**src/rtl/cpu_seq.sv**
```systemverilog
// Multi-cycle accumulator CPU core with one shared req/ack memory port.
// Define CPU_SEQ_PERF_EN to add the retire_cnt / stall_cnt performance counters.
module cpu_seq #(
  parameter int DATA_W   = 8,
  parameter int ADDR_W   = 8,
  parameter int OPC_W    = 4,
  parameter int RESET_PC = 0
) (
  input  logic              clk,
  input  logic              rst,
  output logic              mem_req,
  output logic              mem_we,
  output logic [ADDR_W-1:0] mem_addr,
  output logic [DATA_W-1:0] mem_wdata,
  input  logic [DATA_W-1:0] mem_rdata,
  input  logic              mem_ack,
  output logic [ADDR_W-1:0] pc_out,
  output logic [DATA_W-1:0] acc_out,
  output logic              flag_z,
  output logic              flag_c,
  output logic              halted
`ifdef CPU_SEQ_PERF_EN
  ,
  output logic [31:0]       retire_cnt,
  output logic [31:0]       stall_cnt
`endif
);

  localparam int OPND_W = DATA_W - OPC_W;

  localparam logic [OPC_W-1:0] OP_LDI = OPC_W'(1);
  localparam logic [OPC_W-1:0] OP_LD  = OPC_W'(2);
  localparam logic [OPC_W-1:0] OP_ST  = OPC_W'(3);
  localparam logic [OPC_W-1:0] OP_ADD = OPC_W'(4);
  localparam logic [OPC_W-1:0] OP_SUB = OPC_W'(5);
  localparam logic [OPC_W-1:0] OP_JMP = OPC_W'(6);
  localparam logic [OPC_W-1:0] OP_JZ  = OPC_W'(7);
  localparam logic [OPC_W-1:0] OP_HLT = {OPC_W{1'b1}};

  typedef enum logic [1:0] {S_FETCH, S_DECODE, S_MEM, S_HALT} state_t;

  state_t            state, state_nx;
  logic [ADDR_W-1:0] pc, pc_nx;
  logic [DATA_W-1:0] ir, ir_nx;
  logic [DATA_W-1:0] acc, acc_nx;
  logic              z, z_nx;
  logic              c, c_nx;
  logic              req_en;
  logic [DATA_W:0]   sum;

  logic [OPC_W-1:0]  opcode;
  logic [OPND_W-1:0] opnd;
  logic [ADDR_W-1:0] opnd_a;
  logic [DATA_W-1:0] opnd_d;

  assign opcode = ir[DATA_W-1 -: OPC_W];
  assign opnd   = ir[OPND_W-1:0];
  assign opnd_a = ADDR_W'(opnd);
  assign opnd_d = DATA_W'(opnd);

  // req_en keeps the port quiet for one cycle after reset so a late ack
  // belonging to an aborted transfer can never complete a new one.
  always_ff @(posedge clk) begin
    if (rst) begin
      state  <= S_FETCH;
      pc     <= ADDR_W'(RESET_PC);
      ir     <= '0;
      acc    <= '0;
      z      <= 1'b0;
      c      <= 1'b0;
      req_en <= 1'b0;
    end else begin
      state  <= state_nx;
      pc     <= pc_nx;
      ir     <= ir_nx;
      acc    <= acc_nx;
      z      <= z_nx;
      c      <= c_nx;
      req_en <= 1'b1;
    end
  end

  always_comb begin
    state_nx = state;
    pc_nx    = pc;
    ir_nx    = ir;
    acc_nx   = acc;
    z_nx     = z;
    c_nx     = c;
    sum      = '0;
    mem_req  = 1'b0;
    mem_we   = 1'b0;
    mem_addr = pc;
    unique case (state)
      S_FETCH: begin
        mem_req = req_en;
        if (mem_req && mem_ack) begin
          ir_nx    = mem_rdata;
          pc_nx    = pc + ADDR_W'(1);
          state_nx = S_DECODE;
        end
      end
      S_DECODE: begin
        state_nx = S_FETCH;
        case (opcode)
          OP_LDI: begin
            acc_nx = opnd_d;
            z_nx   = (opnd_d == '0);
          end
          OP_LD, OP_ST, OP_ADD, OP_SUB: state_nx = S_MEM;
          OP_JMP: pc_nx = opnd_a;
          OP_JZ:  if (z) pc_nx = opnd_a;
          OP_HLT: state_nx = S_HALT;
          default: ;
        endcase
      end
      S_MEM: begin
        mem_req  = req_en;
        mem_addr = opnd_a;
        mem_we   = req_en && (opcode == OP_ST);
        if (mem_req && mem_ack) begin
          state_nx = S_FETCH;
          case (opcode)
            OP_LD: begin
              acc_nx = mem_rdata;
              z_nx   = (mem_rdata == '0);
            end
            OP_ADD: begin
              sum    = {1'b0, acc} + {1'b0, mem_rdata};
              acc_nx = sum[DATA_W-1:0];
              c_nx   = sum[DATA_W];
              z_nx   = (sum[DATA_W-1:0] == '0);
            end
            OP_SUB: begin
              // C is the carry out of acc + ~mem + 1, i.e. 1 when no borrow.
              sum    = {1'b0, acc} + {1'b0, ~mem_rdata} + {{DATA_W{1'b0}}, 1'b1};
              acc_nx = sum[DATA_W-1:0];
              c_nx   = sum[DATA_W];
              z_nx   = (sum[DATA_W-1:0] == '0);
            end
            default: ;
          endcase
        end
      end
      S_HALT: ;
      default: state_nx = S_FETCH;
    endcase
  end

  assign mem_wdata = acc;
  assign pc_out    = pc;
  assign acc_out   = acc;
  assign flag_z    = z;
  assign flag_c    = c;
  assign halted    = (state == S_HALT);

`ifdef CPU_SEQ_PERF_EN
  logic retire;

  // Non-memory ops (HLT included) retire in DECODE; memory ops on their MEM ack.
  assign retire = ((state == S_DECODE) && (state_nx != S_MEM)) ||
                  ((state == S_MEM) && mem_req && mem_ack);

  always_ff @(posedge clk) begin
    if (rst) begin
      retire_cnt <= '0;
      stall_cnt  <= '0;
    end else begin
      if (retire) retire_cnt <= retire_cnt + 32'd1;
      if (mem_req && !mem_ack) stall_cnt <= stall_cnt + 32'd1;
    end
  end
`endif

endmodule

```
**config.mk**
```make
export PLATFORM = asap7
export DESIGN_NAME = cpu_seq
export DESIGN_NICKNAME = d
export VERILOG_FILES = /design/src/rtl/cpu_seq.sv
export SDC_FILE = /design/constraint.sdc
export NUM_CORES = 1
export LEC_CHECK = 0
export BUFFER_PORTS_ARGS = -buffer_cell BUFx2_ASAP7_75t_R
export CORE_UTILIZATION = 39
export CORNER = TC
export CTS_BUF_LIST = BUFx16f_ASAP7_75t_R
export DETAILED_ROUTE_END_ITERATION = 16
export MAX_ROUTING_LAYER = M5
export SLEW_MARGIN = 10
export SYNTH_ARGS = -nofsm -noshare
export SYNTH_HDL_FRONTEND = slang
export SYNTH_SLANG_ARGS = --single-unit
```
**constraint.sdc**
```tcl
# times in ps, capacitances in fF
create_clock -name clk -period 570 [get_ports clk]
set_input_delay 28.5 -clock clk [delete_from_list [all_inputs] [get_ports clk]]
set_output_delay 28.5 -clock clk [all_outputs]
set_load 0.5 [all_outputs]
```
==> impl_metrics.yaml, run 1 <==
drt:
  avgViaCountPerCell: 7.14
  first_pass_iters: 4
  drt_iter0_drc: 124
  wirelength_um: 833
  remaining_drc_errors: 0
  drt-m2-wl_um: 364
  vias: 2990
  wl_m3_um: 397
  wl_per_cell_um: 1.99
  m4_length_um: 47
  top_layer_used: "M5"
  ant_nets: 0
global_route:
  grt_use_total_pct: 9.05
  grt_pass1_wl_mm: 1.34
  grt_pass1_vias: 2777
  grt_max_degree: 21
  grt.overflow.total: 0
setup_path:
  rr_worst_depth: 8
  max_stage_delay_ps: 76
  endpoint_kind: "flip-flop"
  slowest_stage: "DFFHQNx1"
  crit_chain: "INVx1, OR4x1, BUFx3, OA21x2, OR4x1, OR3x1, XNOR2x2, AND2x2"
  r2r-start: "state[0]"
  timing.rr.end: "pc_out[7]"
  cp.required_ps: 597
  crit_top_cell: "OR4x1"
  cp-start-kind: "flip-flop"
  arrival_ps: 405
  regToRegSetupSlack_ps: 193
  critical_path.max_fanout: 20
  path_class: "flip-flop to flip-flop"
  startpoint: "state[0]"
layout:
  mostFrequentLayoutCells: "BUFx2, INVx1, NAND2x1"
  nets: 359
  drive_gt1_share_pct: 46.4
  syn_to_final_growth_pct: 13.4
  antenna_cells: 0
  mostFrequentLayoutCell: "BUFx2"
  fillCellCount: 521
power:
  swShare_pct: 26.1
  powerDensity_nw_per_um2: 4810
  p_int_w: 0.000157
  finalPower_w: 0.000212
  p_sw_w: 0.0000553
  ir_worst_vdd_mv: 1.71
  power.leakage_nw: 41.1
  seqPwrFrac_pct: 32.6
  comb_power_share_pct: 18.6
  clockPowerShare_pct: 48.8
hold_path:
  worstHoldPathCells: 2
  min_from: "rst"
  hold_end: "pc_out[0]"
  hold_class: "input port to flip-flop"
clocking:
  htreeDepth: 2
  cts_buffers: 5
  cts_setup_buffers: 0
  root_buffer: "BUFx16f"
  clk_latency_ps: 40
  cts_tree: "done"
  path_clk_slew_ps: 10
  clkSinkCount: 29
  cts_hold_buf: 0
  cts.path.max_buffers: 2
  ctsResizeCount: 0
timing:
  grt_setup_unrepaired: "no"
  skew_ps: 2.82
  finalCritPeriodShare_pct: 66.2
  finalHoldViolCount: 0
  final.setup.tns_ps: 0
  worst_pin_slew_ps: 105
  slew_headroom_pct: 67.3
  slew_violations: 0
  setup-violations-final: 0
  fmax_mhz: 2650
  min_period_ps: 377
synth:
  synth_seq_cells: 29
  yosysSeqAreaShare_pct: 21.8
  postSynthAreaPerCell_um2: 0.120
  synthesis.nets: 336
  syn_area_um2: 38.8
  ys_warn_count: 1
  ys_types: 40
  postSynthCellCount: 323
die:
  die_w_um: 12.0
  die_h_um: 12.0
  start_util_pct: 40.2
  core_area_um2: 96.6
  dieArea_um2: 143
  rows: 36
  io-pin-count: 48
placed_design:
  hpwl_um: 639
  routabilityCongestion: 0.595
  portBuffers: 47
run_status:
  status: "finished, final reports clean"
run:
  cap_violations: 0
## synth_stat cells (all sizes together)
library cell / number / area [µm²]
AND2: 23 / 2.01
AND3: 8 / 0.700
AND4: 5 / 0.510
AND5: 3 / 0.350
AO21: 13 / 1.14
AO211: 4 / 0.933
AO22: 6 / 0.787
AO221: 6 / 0.875
AO222: 1 / 0.175
AO31: 1 / 0.233
AO32: 2 / 0.233
AOI21: 4 / 0.467
AOI211: 3 / 0.525
AOI221: 3 / 0.612
BUF: 32 / 2.46
DFFHQN: 29 / 8.46
FA: 2 / 0.408
INV: 34 / 1.50
MAJ: 5 / 0.656
NAND2: 32 / 2.80
NOR2: 4 / 0.350
OA21: 10 / 1.02
OA211: 21 / 2.45
OA22: 5 / 0.729
OA221: 1 / 0.233
OA222: 1 / 0.175
OA31: 1 / 0.219
OAI21: 7 / 0.816
OAI22: 4 / 0.583
OR2: 9 / 0.787
OR3: 10 / 0.875
OR4: 10 / 1.02
OR5: 3 / 0.365
XNOR2: 14 / 2.25
XOR2: 7 / 1.12
## sequential cells by signal (all words and copies together), names as in the netlist
name     cells
acc_out      8
flag_c       1
state        2
pc_out       8
ir           8
flag_z       1
req_en       1
## stage by stage
stage / area, µm² / std cells / utilization [%] / hold slack (ps) / setup slack, ps
after floorplan: 38.8 / 323 / - / 47.9 / 237
after global placement: 42.0 / 411 / 43.5 / 62.0 / 197
after detailed placement: 42.0 / 411 / 43.5 / 62.8 / 193
after CTS: 44.0 / 419 / 45.6 / 22.5 / 194
after global routing: 44.0 / 419 / 45.6 / 23.6 / 183
final: 44.0 / 419 / 45.6 / 23.2 / 193
## layer usage
layer,track usage (%),vias up
M6,-,0
M7,-,-
M5,2.10,0
M3,13.7,149
M2,17.0,1634
M1,-,1183
M4,1.06,24
## power by group through the flow
| stage | sequential, W | combinational (W) | clock (W) |
|---|---|---|---|
| 4_1_cts | 0.0000691 | 0.0000396 | 0.000104 |
| 3_5_place_dp | 0.0000704 | 0.0000394 | 0 |
| 6_report | 0.0000691 | 0.0000395 | 0.000103 |
| 2_1_floorplan | 0.0000677 | 0.0000368 | 0 |
| 5_1_grt | 0.0000694 | 0.0000414 | 0.000106 |
| 3_3_place_gp | 0.0000704 | 0.0000394 | 0 |
## cell type report
class	count	area, µm²	area share (%)
Clock inverter	2	0.131	0.298
Inverter	34	1.50	3.41
Clock buffer	6	1.92	4.37
Sequential cell	29	8.46	19.2
Multi-Input combinational cell	228	26.4	60.0
Timing Repair Buffer	48	3.51	7.98
Tap cell	72	2.10	4.77
## worst max-delay path by stage
stage                      to  slack, ps  depth (start not counted)
finish              pc_out[7]        193                          8
floorplan              flag_z        237                          7
detailed placement  pc_out[7]        193                          8
global placement    pc_out[7]        197                          8
global route        pc_out[7]        183                          8
CTS                 pc_out[7]        194                          8
## critical path, delay by kind of cell (launching register included)
| kind | cells | cell delay [ps] |
|---|---|---|
| AND/OR/NAND/NOR | 4 | 150 |
| buffers and inverters | 2 | 69 |
| XOR/XNOR | 1 | 30 |
| flip-flops | 1 | 76 |
| AO/OA/AOI/OAI | 1 | 37 |
## cell families (layout without fill, tap and decap cells)
family / after synthesis / count (layout) / share of synthesized area, %
compound gates: 93 / 93 / 31.4
xor+xnor: 21 / 21 / 8.67
fa+ha+maj: 7 / 7 / 2.74
buf+inv: 66 / 90 / 10.2
flops: 29 / 29 / 21.8
simple gates: 107 / 107 / 25.2
Power figures use the tool's default switching activity.
==> run 2, diff against run 1 <==
==> constraint.sdc (replaced) <==
# times in ps, capacitances in fF
create_clock -name clk -period 372 [get_ports clk]
set_input_delay 18.6 -clock clk [delete_from_list [all_inputs] [get_ports clk]]
set_output_delay 18.6 -clock clk [all_outputs]
set_load 0.5 [all_outputs]
==> run 2 against run 1 <==
  * Global-route usage is 0.28 points higher
  * Clock skew hardly changed
  * Power is 45% higher
  * Critical path depth is 1 lower
  * Cell count is 2.1% higher
  * Clock power is 35% higher
==> impl_metrics.yaml, run 2 (synthesis results as in run 1) <==
placed_design:
  post-place-ws_ps: 30.7
  routabilityCongestion: 0.552
  hpwl_um: 658
  placed_cell_area_um2: 42.8
  portBuffers: 47
clocking:
  cts_tree: "done"
  path_clk_slew_ps: 11
  cts.path.max_buffers: 2
  cts_buffers: 5
  cts_hold_buf: 0
  ctsResizeCount: 0
  htreeDepth: 2
  clkSinkCount: 29
  clk_latency_ps: 40
  root_buffer: "BUFx16f"
  cts_setup_buffers: 0
die:
  die_h_um: 12.0
  rows: 36
  start_util_pct: 40.2
  die_w_um: 12.0
  dieArea_um2: 143
  core_area_um2: 96.6
  io-pin-count: 48
timing:
  worst_pin_slew_ps: 107
  slew_violations: 0
  finalCritPeriodShare_pct: 92.3
  skew_ps: 2.81
  fmax_mhz: 2910
  slew_headroom_pct: 66.6
  min_period_ps: 344
  final.setup.tns_ps: 0
  setup-violations-final: 0
  setup_ws_ps: 28.5
  grt_setup_unrepaired: "no"
  finalHoldViolCount: 0
setup_path:
  endpoint_kind: "flip-flop"
  arrival_ps: 366
  cp-start-kind: "flip-flop"
  critical_path.max_fanout: 6
  cp.required_ps: 394
  path_class: "flip-flop to flip-flop"
drt:
  drt_iter0_drc: 86
  ant_nets: 0
  remaining_drc_errors: 0
  wirelength_um: 850
  m4_length_um: 45
  wl_m3_um: 403
  avgViaCountPerCell: 7.15
  drt-m2-wl_um: 377
  vias: 3060
  wl_per_cell_um: 1.99
  first_pass_iters: 4
global_route:
  grt_max_degree: 20
  grt_pass1_wl_mm: 1.38
  grt_use_total_pct: 9.33
  grt_pass1_vias: 2842
  grt.overflow.total: 0
layout:
  mostFrequentLayoutCells: "BUFx2, INVx1, NAND2x1"
  antenna_cells: 0
  drive_gt1_share_pct: 47.5
  nets: 368
  final_area_um2: 44.5
  mostFrequentLayoutCell: "BUFx2"
  syn_to_final_growth_pct: 14.7
hold_path:
  hold_class: "input port to flip-flop"
run_status:
  status: "finished, final reports clean"
power:
  ir_worst_vdd_mv: 3.04
  powerDensity_nw_per_um2: 6900
  power.leakage_nw: 42.2
run:
  cap_violations: 0
-- run 2: cell count changes in the layout (fill, tap and decap cells not counted), sizes merged --
cell	change
BUF	+8
INV	+1
-- run 2: final cells by class --
class,instances,area (µm²)
fill,527,52.0
multi-input combinational,228,26.4
sequential,29,8.46
timing repair buffer,57,4.30
tap,72,2.10
clock buffer,5,1.60
inverter,34,1.50
clock inverter,3,0.175
-- run 2: final timing paths --
| check | startpoint | end | slack (ps) | cells after the start |
|---|---|---|---|---|
| worst min-delay path | rst | pc_out[0] | 15 | 2 |
| worst max-delay path | acc_out[1] | flag_z | 28 | 7 |
| worst max register to register | acc_out[1] | flag_z | 28 | 7 |
| worst min register to register | flag_c | flag_c | 62 | 1 |
-- run 2: per-layer routing --
layer	global-route usage [%]	share of wire, %	up-vias
M6	-	0	0
M7	-	0	-
M5	2.10	2.8	0
M1	-	-	1201
M2	17.9	44	1704
M4	1.09	5.3	23
M3	13.8	47	132
-- run 2: report_power, final --
group | total [W] | internal, W | switching (W)
Combinational | 0.0000640 | 0.0000304 | 0.0000335
Sequential | 0.000105 | 0.0000986 | 0.00000600
Clock | 0.000139 | 0.0000947 | 0.0000441
-- run 2: metrics by stage --
stage / instances / hold WS (ps) / total power (W) / utilization (%)
finish: 428 / 14.7 / 0.000307 / 46.1
global route: 428 / 15.2 / 0.000315 / 46.1
CTS: 428 / 13.6 / 0.000309 / 46.1
detailed placement: 420 / 56.8 / 0.000170 / 44.3
global placement: 420 / 56.7 / 0.000170 / 44.3
floorplan: 323 / 38.0 / 0.000160 / -
-- run 2: critical path: stages, from the launching register on --
cell and delay, ps:
DFFHQNx1 79, AO222x2 54, OA211x2 43, OR4x1 39
AND5x1 24, OR5x1 38, OA211x2 33, AOI221x1 15
==> run 3, diff against run 2 <==
--- a/config.mk
+++ b/config.mk
@@ -11,6 +11,7 @@
 export CTS_BUF_LIST = BUFx16f_ASAP7_75t_R
 export DETAILED_ROUTE_END_ITERATION = 16
 export MAX_ROUTING_LAYER = M5
+export REMOVE_ABC_BUFFERS = 1
 export SLEW_MARGIN = 10
 export SYNTH_ARGS = -nofsm -noshare
 export SYNTH_HDL_FRONTEND = slang
==> constraint.sdc (replaced) <==
# times in ps, capacitances in fF
create_clock -name clk -period 276 [get_ports clk]
set_input_delay 13.8 -clock clk [delete_from_list [all_inputs] [get_ports clk]]
set_output_delay 13.8 -clock clk [all_outputs]
set_load 0.5 [all_outputs]
==> run 3 against run 2 <==
  * The run now ends with setup timing unresolved
  * Cell count is 14% higher
  * Count of clock-buffer cells in the layout is 1 higher
  * Worst hold slack worse by 5.2 ps
  * Sequential power is 31% higher
  * Clock power is 54% higher
  * Worst setup slack worse by 71 ps
  * Highest routed layer unchanged
==> impl_metrics.yaml, run 3 (synthesis results as in run 1) <==
clocking:
  clkSinkCount: 29
  cts_buffers: 5
  root_buffer: "BUFx16f"
  cts.path.max_buffers: 2
  cts_tree: "done"
  path_clk_slew_ps: 10
  htreeDepth: 2
  clk_latency_ps: 40
drt:
  ant_nets: 0
  avgViaCountPerCell: 6.77
  vias: 3303
  wl_per_cell_um: 1.80
  remaining_drc_errors: 0
  drt_iter0_drc: 84
  first_pass_iters: 3
  wirelength_um: 879
timing:
  setup-violations-final: 9
  grt_setup_unrepaired: "yes"
  slew_headroom_pct: 78.2
  setup_ws_ps: -43.0
  skew_ps: 2.39
  fmax_mhz: 3140
  min_period_ps: 319
  finalCritPeriodShare_pct: 116
  final.setup.tns_ps: -240
  worst_pin_slew_ps: 69.8
  slew_violations: 0
  finalHoldViolCount: 0
setup_path:
  slowest_stage: "DFFHQNx1"
  cp-start-kind: "flip-flop"
  path_class: "flip-flop to flip-flop"
  endpoint_kind: "flip-flop"
  arrival_ps: 342
  critical_path.max_fanout: 4
  cp.required_ps: 299
  max_stage_delay_ps: 61
  crit_top_cell: "OA211x2"
  crit_chain: "AO222x2, OA211x2, OA22x2, XOR2x2, OR5x1, OA211x2, AOI221x1"
power:
  ir_worst_vdd_mv: 3.61
  powerDensity_nw_per_um2: 9120
  power.leakage_nw: 53.4
  p_sw_w: 0.000119
  comb_power_share_pct: 23.3
  seqPwrFrac_pct: 30.1
  swShare_pct: 26.0
  clockPowerShare_pct: 46.7
  p_int_w: 0.000340
  finalPower_w: 0.000459
layout:
  mostFrequentLayoutCell: "BUFx3"
  final_area_um2: 50.3
  syn_to_final_growth_pct: 29.6
  multi_input_area_um2: 26.4
  post-route-util_pct: 52.1
  mostFrequentLayoutCells: "BUFx3, BUFx2, NAND2x1"
  nets: 428
  seq_area_um2: 8.46
  fillCellCount: 526
  antenna_cells: 0
  drive_gt1_share_pct: 55.8
die:
  core_area_um2: 96.6
  rows: 36
  start_util_pct: 40.2
  dieArea_um2: 143
  die_w_um: 12.0
  io-pin-count: 48
  die_h_um: 12.0
placed_design:
  routabilityCongestion: 0.589
  hpwl_um: 723
  placed_cell_area_um2: 48.0
  portBuffers: 47
global_route:
  grt_pass1_wl_mm: 1.45
  grt_pass1_vias: 3083
  grt.overflow.total: 0
  grt_use_total_pct: 9.73
  grt_max_degree: 20
hold_path:
  hold_class: "input port to flip-flop"
run_status:
  violations: "setup timing"
  status: "complete, but fails checks"
run:
  cap_violations: 0
[run 3: cell count changes in the layout (fill, tap and decap cells not counted)]
cell     change
BUFx16f      +1
BUFx6f       +4
INVx2        +2
BUFx3       +56
INVx1        -3
[run 3: worst max-delay path: cells and delay by family (launching register included)]
family / cells / cell delay, ps
AOI/OAI and AO/OA: 5 / 166
DFF: 1 / 61
xor gates and xnor gates: 1 / 27
and+or+nand+nor: 1 / 46
[run 3: what timing repair did]
| item | in CTS | in global routing |
|---|---|---|
| pin swaps | 19 | 4 |
| gates resized for setup | 1 | 1 |
| endpoints found under the setup margin | 10 | 10 |
| hold buffers | 0 | 0 |
| setup buffers | 1 | 2 |
[run 3: through the flow]
step | worst slack, ps | hold WS, ps | cells
5_1_grt | -50.3 | 12.0 | 488
6_report | -43.0 | 9.51 | 488
2_1_floorplan | -112 | 9.49 | 291
4_1_cts | -41.8 | 9.49 | 486
3_3_place_gp | -38.9 | 51.4 | 477
3_5_place_dp | -41.2 | 52.0 | 477
[run 3: power groups by stage]
stage | combinational, W | clock, W | sequential, W
2_1_floorplan | 0.0000625 | 0 | 0.000144
3_3_place_gp | 0.000105 | 0 | 0.000141
3_5_place_dp | 0.000106 | 0 | 0.000141
4_1_cts | 0.000106 | 0.000215 | 0.000138
5_1_grt | 0.000112 | 0.000220 | 0.000138
6_report | 0.000107 | 0.000214 | 0.000138
[run 3: area by class of cell]
type	instances	share of cell area [%]
inverters	34	3.04
well taps	72	4.17
multi-input cells	228	52.5
repair buffers	117	19.4
flip-flops and latches	29	16.8
clock inverters	2	0.261
clock buffers	6	3.82
[run 3: path summary, 6_finish.rpt]
kind | start | endpoint | slack (ps) | cells after the start
worst min register to register | flag_c | flag_c | 62 | 1
worst min-delay path | rst | pc_out[0] | 10 | 2
worst max-delay path | acc_out[1] | flag_z | -43 | 7
worst max register to register | acc_out[1] | flag_z | -43 | 7
[run 3: routing by layer]
metal	track usage [%]	wire, µm
M4	0.842	49
M5	1.88	25
M2	18.8	383
M3	14.7	421
M7	-	0
M6	-	0
